### src/rtl/multi_reaction_timer.sv
// multi_reaction_timer
// Multi-player reaction timer. From IDLE, a start request begins DELAY,
// which lasts WAIT_MIN_MS plus the current LFSR value in ms. ARMED then
// lights the go-LED and counts milliseconds in BCD. The first eligible
// press ends the round, and RESULT holds the outcome for HOLD_MS before
// the timer returns to IDLE.
//
// Optional feature macro: FALSE_START_DETECT_EN
//   defined   : a press during DELAY marks that player as a false starter.
//               The player cannot win that round.
//   undefined : false_start is tied to 0 and presses in DELAY are ignored.
//
// Ports
//   Clk          rising-edge clock for every register
//   reset        synchronous, active-high reset
//   start        start request (pre-synchronised)
//   press        player buttons; bit i is player i (pre-synchronised)
//   led          go-light, high only in ARMED
//   state_leds   IDLE 000, DELAY 010, ARMED 100, RESULT 110
//   elapsed_bcd  reaction time, 4 BCD digits in ms
//   best_bcd     lowest winning time since reset, BCD
//   winner       one-hot winning player, zero when there is no winner
//   tie          more than one eligible press on the winning cycle
//   false_start  players who pressed during DELAY this round
module multi_reaction_timer #(
    parameter int NPLAYERS    = 2,
    parameter int TICK_DIV    = 50000,
    parameter int LFSR_W      = 12,
    parameter int WAIT_MIN_MS = 1000,
    parameter int HOLD_MS     = 1500
) (
    input  logic                Clk,
    input  logic                reset,
    input  logic                start,
    input  logic [NPLAYERS-1:0] press,
    output logic                led,
    output logic [2:0]          state_leds,
    output logic [15:0]         elapsed_bcd,
    output logic [15:0]         best_bcd,
    output logic [NPLAYERS-1:0] winner,
    output logic                tie,
    output logic [NPLAYERS-1:0] false_start
);

    typedef enum logic [2:0] {
        S_IDLE   = 3'b000,
        S_DELAY  = 3'b010,
        S_ARMED  = 3'b100,
        S_RESULT = 3'b110
    } state_t;

    // Right-shift Galois feedback masks for maximal-length sequences.
    function automatic logic [15:0] taps_for(input int w);
        case (w)
            4:       return 16'h000C;
            5:       return 16'h0014;
            6:       return 16'h0030;
            7:       return 16'h0060;
            8:       return 16'h00B8;
            9:       return 16'h0110;
            10:      return 16'h0240;
            11:      return 16'h0500;
            12:      return 16'h0E08;
            13:      return 16'h1C80;
            14:      return 16'h3802;
            15:      return 16'h6000;
            default: return 16'hB400;
        endcase
    endfunction

    // Saturating 4-digit BCD increment.
    function automatic logic [15:0] bcd_inc(input logic [15:0] v);
        logic [15:0] r;
        logic        carry;
        r     = v;
        carry = 1'b1;
        if (v == 16'h9999) return v;
        for (int d = 0; d < 4; d++) begin
            if (carry) begin
                if (r[d*4 +: 4] == 4'd9) begin
                    r[d*4 +: 4] = 4'd0;
                end else begin
                    r[d*4 +: 4] = r[d*4 +: 4] + 4'd1;
                    carry       = 1'b0;
                end
            end
        end
        return r;
    endfunction

    localparam logic [15:0]       TAPS_ALL  = taps_for(LFSR_W);
    localparam logic [LFSR_W-1:0] LFSR_TAPS = TAPS_ALL[LFSR_W-1:0];
    localparam int PRE_W     = $clog2(TICK_DIV);
    localparam int DELAY_MAX = WAIT_MIN_MS + (1 << LFSR_W) - 1;
    localparam int MS_MAX    = (DELAY_MAX > HOLD_MS) ? DELAY_MAX : HOLD_MS;
    localparam int MS_W      = $clog2(MS_MAX + 1);

    state_t              state_q, state_d;
    logic [LFSR_W-1:0]   lfsr_q;
    logic [PRE_W-1:0]    presc_q;
    logic [MS_W-1:0]     ms_cnt_q, ms_next, delay_ms_q;
    logic                tick, entering, delay_done, hold_done;
    logic                hit, timeout, all_false;
    logic [NPLAYERS-1:0] eligible;
    logic                led_d;
    logic [2:0]          state_leds_d;

    // NOTE: the LFSR is deliberately left out of reset so that each round
    // draws a fresh delay. The zero check recovers the power-up value and
    // seeds the register with 1.
    always_ff @(posedge Clk) begin
        if (lfsr_q == '0)
            lfsr_q <= LFSR_TAPS == '0 ? '0 : {{(LFSR_W-1){1'b0}}, 1'b1};
        else if (lfsr_q[0])
            lfsr_q <= {1'b0, lfsr_q[LFSR_W-1:1]} ^ LFSR_TAPS;
        else
            lfsr_q <= {1'b0, lfsr_q[LFSR_W-1:1]};
    end

    assign tick       = (presc_q == PRE_W'(TICK_DIV - 1));
    assign ms_next    = ms_cnt_q + MS_W'(1);
    assign delay_done = tick && (ms_next == delay_ms_q);
    assign hold_done  = tick && (ms_next == MS_W'(HOLD_MS));
    assign eligible   = press & ~false_start;
    assign hit        = |eligible;
    assign timeout    = (elapsed_bcd == 16'h9999);
    assign entering   = (state_d != state_q);

`ifdef FALSE_START_DETECT_EN
    logic [NPLAYERS-1:0] false_start_q;

    always_ff @(posedge Clk) begin
        if (reset)
            false_start_q <= '0;
        else if (state_q == S_IDLE && start)
            false_start_q <= '0;
        else if (state_q == S_DELAY)
            false_start_q <= false_start_q | press;
    end

    assign false_start = false_start_q;
    assign all_false   = &false_start_q;
`else
    assign false_start = '0;
    assign all_false   = 1'b0;
`endif

    // State register.
    // NOTE: sequential blocks use non-blocking assignments, so every
    // register sees the values that were present before the edge.
    always_ff @(posedge Clk) begin
        if (reset) state_q <= S_IDLE;
        else       state_q <= state_d;
    end

    // Next-state logic.
    // NOTE: state_d gets its default first, so no path through the case
    // leaves it unassigned and no latch is inferred.
    always_comb begin
        state_d = state_q;
        case (state_q)
            S_IDLE:   if (start)                       state_d = S_DELAY;
            S_DELAY:  if (delay_done)                  state_d = S_ARMED;
            S_ARMED:  if (hit || timeout || all_false) state_d = S_RESULT;
            S_RESULT: if (hold_done)                   state_d = S_IDLE;
            default:                                   state_d = S_IDLE;
        endcase
    end

    // Output decode of the upcoming state; the result is registered below.
    always_comb begin
        led_d        = (state_d == S_ARMED);
        state_leds_d = state_d;
    end

    always_ff @(posedge Clk) begin
        if (reset) begin
            led         <= 1'b0;
            state_leds  <= S_IDLE;
            presc_q     <= '0;
            ms_cnt_q    <= '0;
            delay_ms_q  <= '0;
            elapsed_bcd <= 16'h0000;
            best_bcd    <= 16'h9999;
            winner      <= '0;
            tie         <= 1'b0;
        end else begin
            led        <= led_d;
            state_leds <= state_leds_d;

            // The prescaler and ms counter restart on every state change.
            if (entering || tick) presc_q <= '0;
            else                  presc_q <= presc_q + PRE_W'(1);

            if (entering)  ms_cnt_q <= '0;
            else if (tick) ms_cnt_q <= ms_next;

            case (state_q)
                S_IDLE: if (start) begin
                    delay_ms_q  <= MS_W'(WAIT_MIN_MS) + MS_W'(lfsr_q);
                    elapsed_bcd <= 16'h0000;
                    winner      <= '0;
                    tie         <= 1'b0;
                end
                S_ARMED: begin
                    if (hit) begin
                        // A press outranks a tick on the same cycle,
                        // so elapsed_bcd is left as it is.
                        winner <= eligible & (~eligible + NPLAYERS'(1));
                        tie    <= |(eligible & (eligible - NPLAYERS'(1)));
                        if (elapsed_bcd < best_bcd) best_bcd <= elapsed_bcd;
                    end else if (tick && state_d == S_ARMED) begin
                        elapsed_bcd <= bcd_inc(elapsed_bcd);
                    end
                end
                default: ;
            endcase
        end
    end

endmodule

### config.mk
export PLATFORM = ihp-sg13g2
export DESIGN_NAME = multi_reaction_timer
export DESIGN_NICKNAME = d
export VERILOG_FILES = /design/src/rtl/multi_reaction_timer.sv
export SDC_FILE = /design/constraint.sdc
export NUM_CORES = 1
export LEC_CHECK = 0
export BUFFER_PORTS_ARGS = -buffer_cell sg13g2_buf_1
export CORE_MARGIN = 20
export CORE_UTILIZATION = 45
export CTS_CLUSTER_DIAMETER = 50
export DETAILED_ROUTE_END_ITERATION = 12
export SLEW_MARGIN = 20
export SYNTH_ARGS = -nofsm -noshare
export SYNTH_HDL_FRONTEND = slang
export SYNTH_SLANG_ARGS = --single-unit
### constraint.sdc
create_clock -name Clk -period 2.05 [get_ports Clk]
set_clock_uncertainty 0.1 [all_clocks]
set_input_delay 0.41 -clock Clk [delete_from_list [all_inputs] [get_ports Clk]]
set_output_delay 0.41 -clock Clk [all_outputs]
set_load 0.01 [all_outputs]
==> results of run 1 <==
-- cell type report --
class / count / area (µm²) / share of cell area (%)
Clock inverter: 4 / 21.77 / 0.1929
Sequential cell: 92 / 4507 / 39.92
Timing Repair Buffer: 84 / 629.6 / 5.577
Multi-Input combinational cell: 449 / 4551 / 40.31
Inverter: 26 / 141.5 / 1.254
Clock buffer: 17 / 749.3 / 6.638
Tie cell: 95 / 689.5 / 6.107
-- stage by stage --
stage                     total power (µW)  area (µm²)  cells  hold WS, ns  utilization, %
after floorplan                       2548       10420    714      0.09107               -
after global placement                2570       10520    746       0.1142           49.85
after detailed placement              2573       10520    746       0.1231           49.85
after CTS                             4306       11290    767       0.1308           53.51
after global routing                  4390       11290    767       0.1378           53.51
final                                 4271       11290    767       0.1292           53.51
-- registers in the layout (all words and copies together) (netlist names) --
name and count:
elapsed_bcd 16, winner 2, state_leds 2, presc_q 16, best_bcd 16, ms_cnt_q 13
led 1, lfsr_q 12, tie 1, delay_ms_q 13
-- power by group through the flow --
stage	Clock (µW)	Sequential (µW)	Combinational (µW)
2_1_floorplan	0	2450	96.7
3_3_place_gp	0	2460	114
3_5_place_dp	0	2460	116
4_1_cts	1750	2440	117
5_1_grt	1820	2440	135
6_report	1720	2440	119
-- worst max-delay path, cell delays in order (launching register included) --
cell and delay [ns]:
dfrbpq_1 0.18, xor2_1 0.11, nor4_1 0.17, nand4_1 0.21
nor3_1 0.15, o21ai_1 0.10, nand4_1 0.06, buf_1 0.19
buf_1 0.27, mux2_1 0.21
-- cell families (layout without fill, tap and decap cells) --
kind of cell,after synthesis,in the layout,share of synthesized area [%]
AND/OR/NAND/NOR,296,296,27.35
flip-flops,92,92,46.25
AO/OA/AOI/OAI,88,88,8.954
buffers and inverters,78,131,6.908
XOR/XNOR,47,47,7.001
multiplexers,18,18,3.389
other,2,95,0.1490
-- path summary, 6_finish.rpt --
check / start / endpoint / slack (ns)
max: best_bcd[12]$_SDFFE_PP1P_ / best_bcd[3]$_SDFFE_PP1P_ / 0.19
min: lfsr_q[9]$_SDFF_PP0_ / lfsr_q[8]$_SDFF_PP0_ / 0.13
max reg2reg: best_bcd[12]$_SDFFE_PP1P_ / best_bcd[3]$_SDFFE_PP1P_ / 0.19
min reg2reg: lfsr_q[9]$_SDFF_PP0_ / lfsr_q[8]$_SDFF_PP0_ / 0.13
-- Yosys cell counts, types with 6 or more instances --
library cell,count
nand2b_1,17
dfrbpq_1,92
nand3_1,20
mux2_1,16
buf_2,9
nand2_1,53
nand4_1,21
xor2_1,22
nor2_1,65
buf_1,32
nor2b_1,30
and2_1,14
nor4_1,12
or2_1,11
xnor2_1,25
o21ai_1,35
and3_1,7
inv_1,26
nor3_1,15
a21oi_1,35
nor2_2,11
nand3b_1,6
buf_4,7
a221oi_1,9
-- metal layers --
metal	vias to the layer above	share of wire, %	global-route usage [%]
Metal1	2355	-	-
Metal2	1876	52	16.51
Metal3	66	46	11.31
Metal4	0	1.8	0
Metal5	-	0	0
==> results.cfg, run 1 <==
[clocking]
cts_hold_buf = 0
clk_pin_slew_worst_paths_ns = 0.03
numCtsBuffers = 17
cts.repair.resized = 0
clockBufferDepth = 2
post-cts-setup-buffers = 0
clock_latency_ns = 0.29
clock_sinks = 92
cts_tree = built
h-tree-depth = 4
root_buffer = buf_8

[place]
place.gp.congestion = 0.4897
dp_worst_setup_slack_ns = 0.2022
dpl.hpwl_um = 13560
port-buffer-count = 42

[floorplanning]
dieWidth_um = 187.2
rows = 38
ios = 46
dieHeight_um = 187.2
core_um2 = 21100
taps = 0
die_area_um2 = 35030
initial_utilization_pct = 46.19

[power]
power.density_nw_per_um2 = 378.3
combPwrFrac_pct = 2.8
seq_power_share_pct = 57.0
swShare_pct = 14.95
power_switching_uw = 638.4
peakVddDrop_mv = 25.00
internal-power_uw = 3632
power_leakage_uw = 0.6622
p_clk_share_pct = 40.2

[synth]
syn_inst = 621
syn-mean-instance-area_um2 = 15.69
synth_largest_area_cell = dfrbpq_1
synth_ff_type = dfrbpq_1
synth.distinct_cells = 39
ys_seq_area_share_pct = 46.25
ys_warn_count = 1
synth_top_area_share_pct = 46.25
syn-cell-area_um2 = 9745
synth_area_leaders = dfrbpq_1 46%, nor2_1 4.8%, nand2_1 3.9%, xnor2_1 3.7%, xor2_1 3.3%
ys_seq_elements = 92

[routing]
wl_metal4_um = 313
dr.pass1.iters = 4
drc = 0
wire_per_inst_um = 22.11
drtIter0Drc = 197
viasPerCell = 5.602
wl_um = 16960
wl_metal2_um = 8887
ant_nets = 0
route.metal3.wl_um = 7761
vias = 4297

[sta]
period_share_pct = 90.88
final_hold_viol_count = 0
rsz0062_at_grt = false
worstMarginPinSlew_ns = 0.2939
drv_fanout = 1
slew-limit-headroom_pct = 88.28
maxSlewViolCount = 0
setup_viol = 0
setup_ws_ns = 0.1869
fmax_mhz = 536.7
fin_setup_tns_ns = 0
min_period_ns = 1.863

[run]
drv_cap = 0

[global_routing]
track_usage_pct = 6.817
grt_pass1_vias = 4456
antenna_found_initial = 0
grt_max_degree = 17
grt-ovfl-total = 0
grt_pass1_wl_um = 27320

[layout]
nFillCells = 1197
antenna_cells = 0
final_nets = 770
layout_common_cells = 92 x dfrbpq_1, 92 x tiehi, 81 x buf_1
drive_gt1_share_pct = 4.954
areaGrowthSynthToFinish_pct = 15.84

[worst_setup_path]
critPathLaunchType = register
critPathKind = reg -> reg
r2r_cells = 9
end_kind = register
crit_arrival_ns = 1.94
cp.required_ns = 2.13
cp_max_fo = 8

[hold_path]
min_path_cells = 0
min_path_type = reg -> reg

[status]
status = finished, violations left
violations = max-fanout violations
(Power assumes the default switching activity.)
==> run 2, diff against run 1 <==
--- a/config.mk
+++ b/config.mk
@@ -5,8 +5,9 @@
 export SDC_FILE = /design/constraint.sdc
 export NUM_CORES = 1
 export LEC_CHECK = 0
+export ABC_AREA = 1
 export BUFFER_PORTS_ARGS = -buffer_cell sg13g2_buf_1
-export CORE_MARGIN = 20
+export CORE_MARGIN = 17
 export CORE_UTILIZATION = 45
 export CTS_CLUSTER_DIAMETER = 50
 export DETAILED_ROUTE_END_ITERATION = 12
==> results.cfg, run 2 <==
[global_routing]
grt_pass1_vias = 4622
track_usage_pct = 7.344
grt_max_degree = 17
grt-ovfl-total = 0
grt.metal2_usage_pct = 18.32
top_usage_layer = Metal2
antenna_found_initial = 0
grt.metal4_usage_pct = 0
grt_pass1_wl_um = 27040
use_metal3_pct = 11.78

[synth]
synth_ff_type = dfrbpq_1
synth_largest_area_cell = dfrbpq_1
syn_inst = 644
syn-mean-instance-area_um2 = 14.22
ys_seq_elements = 92
synth_top_area_share_pct = 49.23
ys_seq_area_share_pct = 49.23
synth.most_common_cell = nand2_1
yosys-top-cells-count = 116 x nand2_1, 92 x dfrbpq_1, 83 x nor2_1
syn-cell-area_um2 = 9155
synth_area_leaders = dfrbpq_1 49%, nand2_1 9.2%, nor2_1 6.6%, nand3_1 4.7%, inv_1 4.2%
ys_warn_count = 1
synth.distinct_cells = 30

[layout]
areaGrowthSynthToFinish_pct = 28.48
nFillCells = 1094
drive_gt1_share_pct = 11.79
antenna_cells = 0
layout_common_cells = 116 x buf_1, 106 x nand2_1, 92 x tiehi
final_nets = 851
top_regs = best_bcd (16), elapsed_bcd (16), presc_q (16)
final_common_cell = buf_1

[hold_path]
hold_start = lfsr_q[3]$_SDFF_PP0_
min_path_type = reg -> reg
min_path_cells = 0
hold_path_end = lfsr_q[2]$_SDFF_PP0_

[clocking]
cts_tree = built
clk_pin_slew_worst_paths_ns = 0.03
h-tree-depth = 4
numCtsBuffers = 17
root_buffer = buf_8
cts_hold_buf = 0
clock_latency_ns = 0.30
clockBufferDepth = 2
clock_sinks = 92

[sta]
maxSlewViolCount = 0
rsz0062_at_grt = true
period_share_pct = 102.9
min_period_ns = 2.109
worstMarginPinSlew_ns = 0.2993
slew-limit-headroom_pct = 88.06
setup_ws_ns = -0.05863
final_hold_viol_count = 0
setup_viol = 14
drv_fanout = 1
fmax_mhz = 474.2

[worst_setup_path]
path_delay_family = simple AND/OR/NAND/NOR gates
crit-reg2reg-launch = ms_cnt_q[0]$_SDFFE_PP0P_
r2r_cells = 15
critPathMaxStageDelay_ns = 0.20
cp.buffers_inverters = 2
r2r-end = elapsed_bcd[1]$_SDFFE_PP0P_
end_kind = register
crit_arrival_ns = 2.19
critPathLaunchType = register
cp_max_fo = 5
r2r_slack_ns = -0.06
cp_cell_sequence = nand3_1 -> nor3_2 -> nand4_1 -> nor3_2 -> xnor2_1 -> xor2_1 -> nand3_1 -> nand2_2 -> nand3_1 -> nand2_2 -> nand2_2 -> buf_1 -> buf_2 -> nand3_1 -> nor2_2
cp.required_ns = 2.13
crit_slowest_cell = dfrbpq_2
crit_top_cell = nand3_1
critPathKind = reg -> reg

[power]
power.density_nw_per_um2 = 376.5
finalPower_uw = 4428
power_leakage_uw = 0.5622
peakVddDrop_mv = 13.30

[status]
violations = max-fanout violations, negative setup slack
status = finished, violations left

[place]
dp_worst_setup_slack_ns = -0.1990
dpl.hpwl_um = 12650
place.gp.congestion = 0.4990
port-buffer-count = 42

[floorplanning]
taps = 0
dieHeight_um = 176.6
ios = 46
initial_utilization_pct = 46.07
die_area_um2 = 31200
dieWidth_um = 176.6
rows = 37
core_um2 = 19870

[routing]
wl_um = 16900
vias = 4504
ant_nets = 0
drc = 0
drtIter0Drc = 168
dr.pass1.iters = 4
viasPerCell = 5.311
wire_per_inst_um = 19.92

[run]
drv_cap = 0
[run 2: cell count changes after synthesis, sizes merged, moves of 16 or more]
cell | previous run | this run
inv | 26 | 72
nand2 | 54 | 121
mux2 | 18 | 0
o21ai | 35 | 19
nand3 | 20 | 47
nor2b | 30 | 6
[run 2: area by class of cell]
type	count	area (µm²)	share of cell area (%)
multi-input cells	437	4213	35.82
inverters	72	395.5	3.363
tie cells	95	689.5	5.861
flip-flops and latches	92	4512	38.36
repair buffers	131	1181	10.04
clock buffers	17	749.3	6.370
clock inverters	4	21.77	0.1851
[run 2: worst register-to-register path: stages, from the launching register on]
cell and delay [ns]:
dfrbpq_2 0.20, nand3_1 0.13, nor3_2 0.12, nand4_1 0.18, nor3_2 0.12, xnor2_1 0.20
xor2_1 0.19, nand3_1 0.14, nand2_2 0.05, nand3_1 0.11, nand2_2 0.08, nand2_2 0.10
buf_1 0.09, buf_2 0.09, nand3_1 0.06, nor2_2 0.04
[run 2: what timing repair did]
| item | in CTS | in global routing |
|---|---|---|
| gates resized for setup | 18 | 60 |
| cloned | 0 | 0 |
| setup buffers | 14 | 28 |
| endpoints found under the setup margin | 43 | 47 |
| pin swaps | 9 | 23 |
[run 2: logic make-up (layout without fill, tap and decap cells)]
group | Yosys count | count (layout) | synth area share, %
XOR/XNOR | 30 | 30 | 4.756
AO/OA/AOI/OAI | 72 | 72 | 7.547
buffers and inverters | 113 | 224 | 7.967
other | 2 | 95 | 0.1585
AND/OR/NAND/NOR | 335 | 335 | 30.34
flip-flops | 92 | 92 | 49.23
[run 2: through the flow]
stage / area [µm²] / setup TNS, ns / utilization [%] / hold slack, ns / std cells
global placement: 10280 / -0.3864 / 51.72 / 0.1121 / 803
global route: 11760 / -7.550 / 59.19 / 0.1281 / 848
floorplan: 9830 / 0 / - / 0.09107 / 737
finish: 11760 / -0.4761 / 59.19 / 0.1193 / 848
detailed placement: 10280 / -4.614 / 51.72 / 0.1146 / 803
CTS: 11230 / -0.2856 / 56.51 / 0.1228 / 838
[run 2: power breakdown]
group	total (µW)	internal, µW	switching, µW
clock	1730	1170	552
sequential	2470	2450	19.8
combinational	236	97.4	138
[run 2: how the worst max path moves through the flow]
stage | startpoint | to | slack, ns | cells after the start
final | ms_cnt_q[0]$_SDFFE_PP0P_ | elapsed_bcd[1]$_SDFFE_PP0P_ | -0.06 | 15
after floorplan | ms_cnt_q[0]$_SDFFE_PP0P_ | elapsed_bcd[9]$_SDFFE_PP0P_ | 0.08 | 16
after global placement | ms_cnt_q[1]$_SDFFE_PP0P_ | presc_q[12]$_SDFF_PP0_ | -0.03 | 13
after detailed placement | ms_cnt_q[1]$_SDFFE_PP0P_ | presc_q[7]$_SDFF_PP0_ | -0.20 | 13
after CTS | ms_cnt_q[0]$_SDFFE_PP0P_ | elapsed_bcd[8]$_SDFFE_PP0P_ | -0.04 | 14
after global routing | ms_cnt_q[1]$_SDFFE_PP0P_ | elapsed_bcd[11]$_SDFFE_PP0P_ | -0.23 | 18
[run 2: metal layers]
layer / part of all wire, % / wire length (µm) / vias up
Metal5: 0 / 0 / -
Metal4: 2.2 / 367 / 0
Metal3: 43 / 7292 / 56
Metal2: 55 / 9236 / 1984
Metal1: - / - / 2464
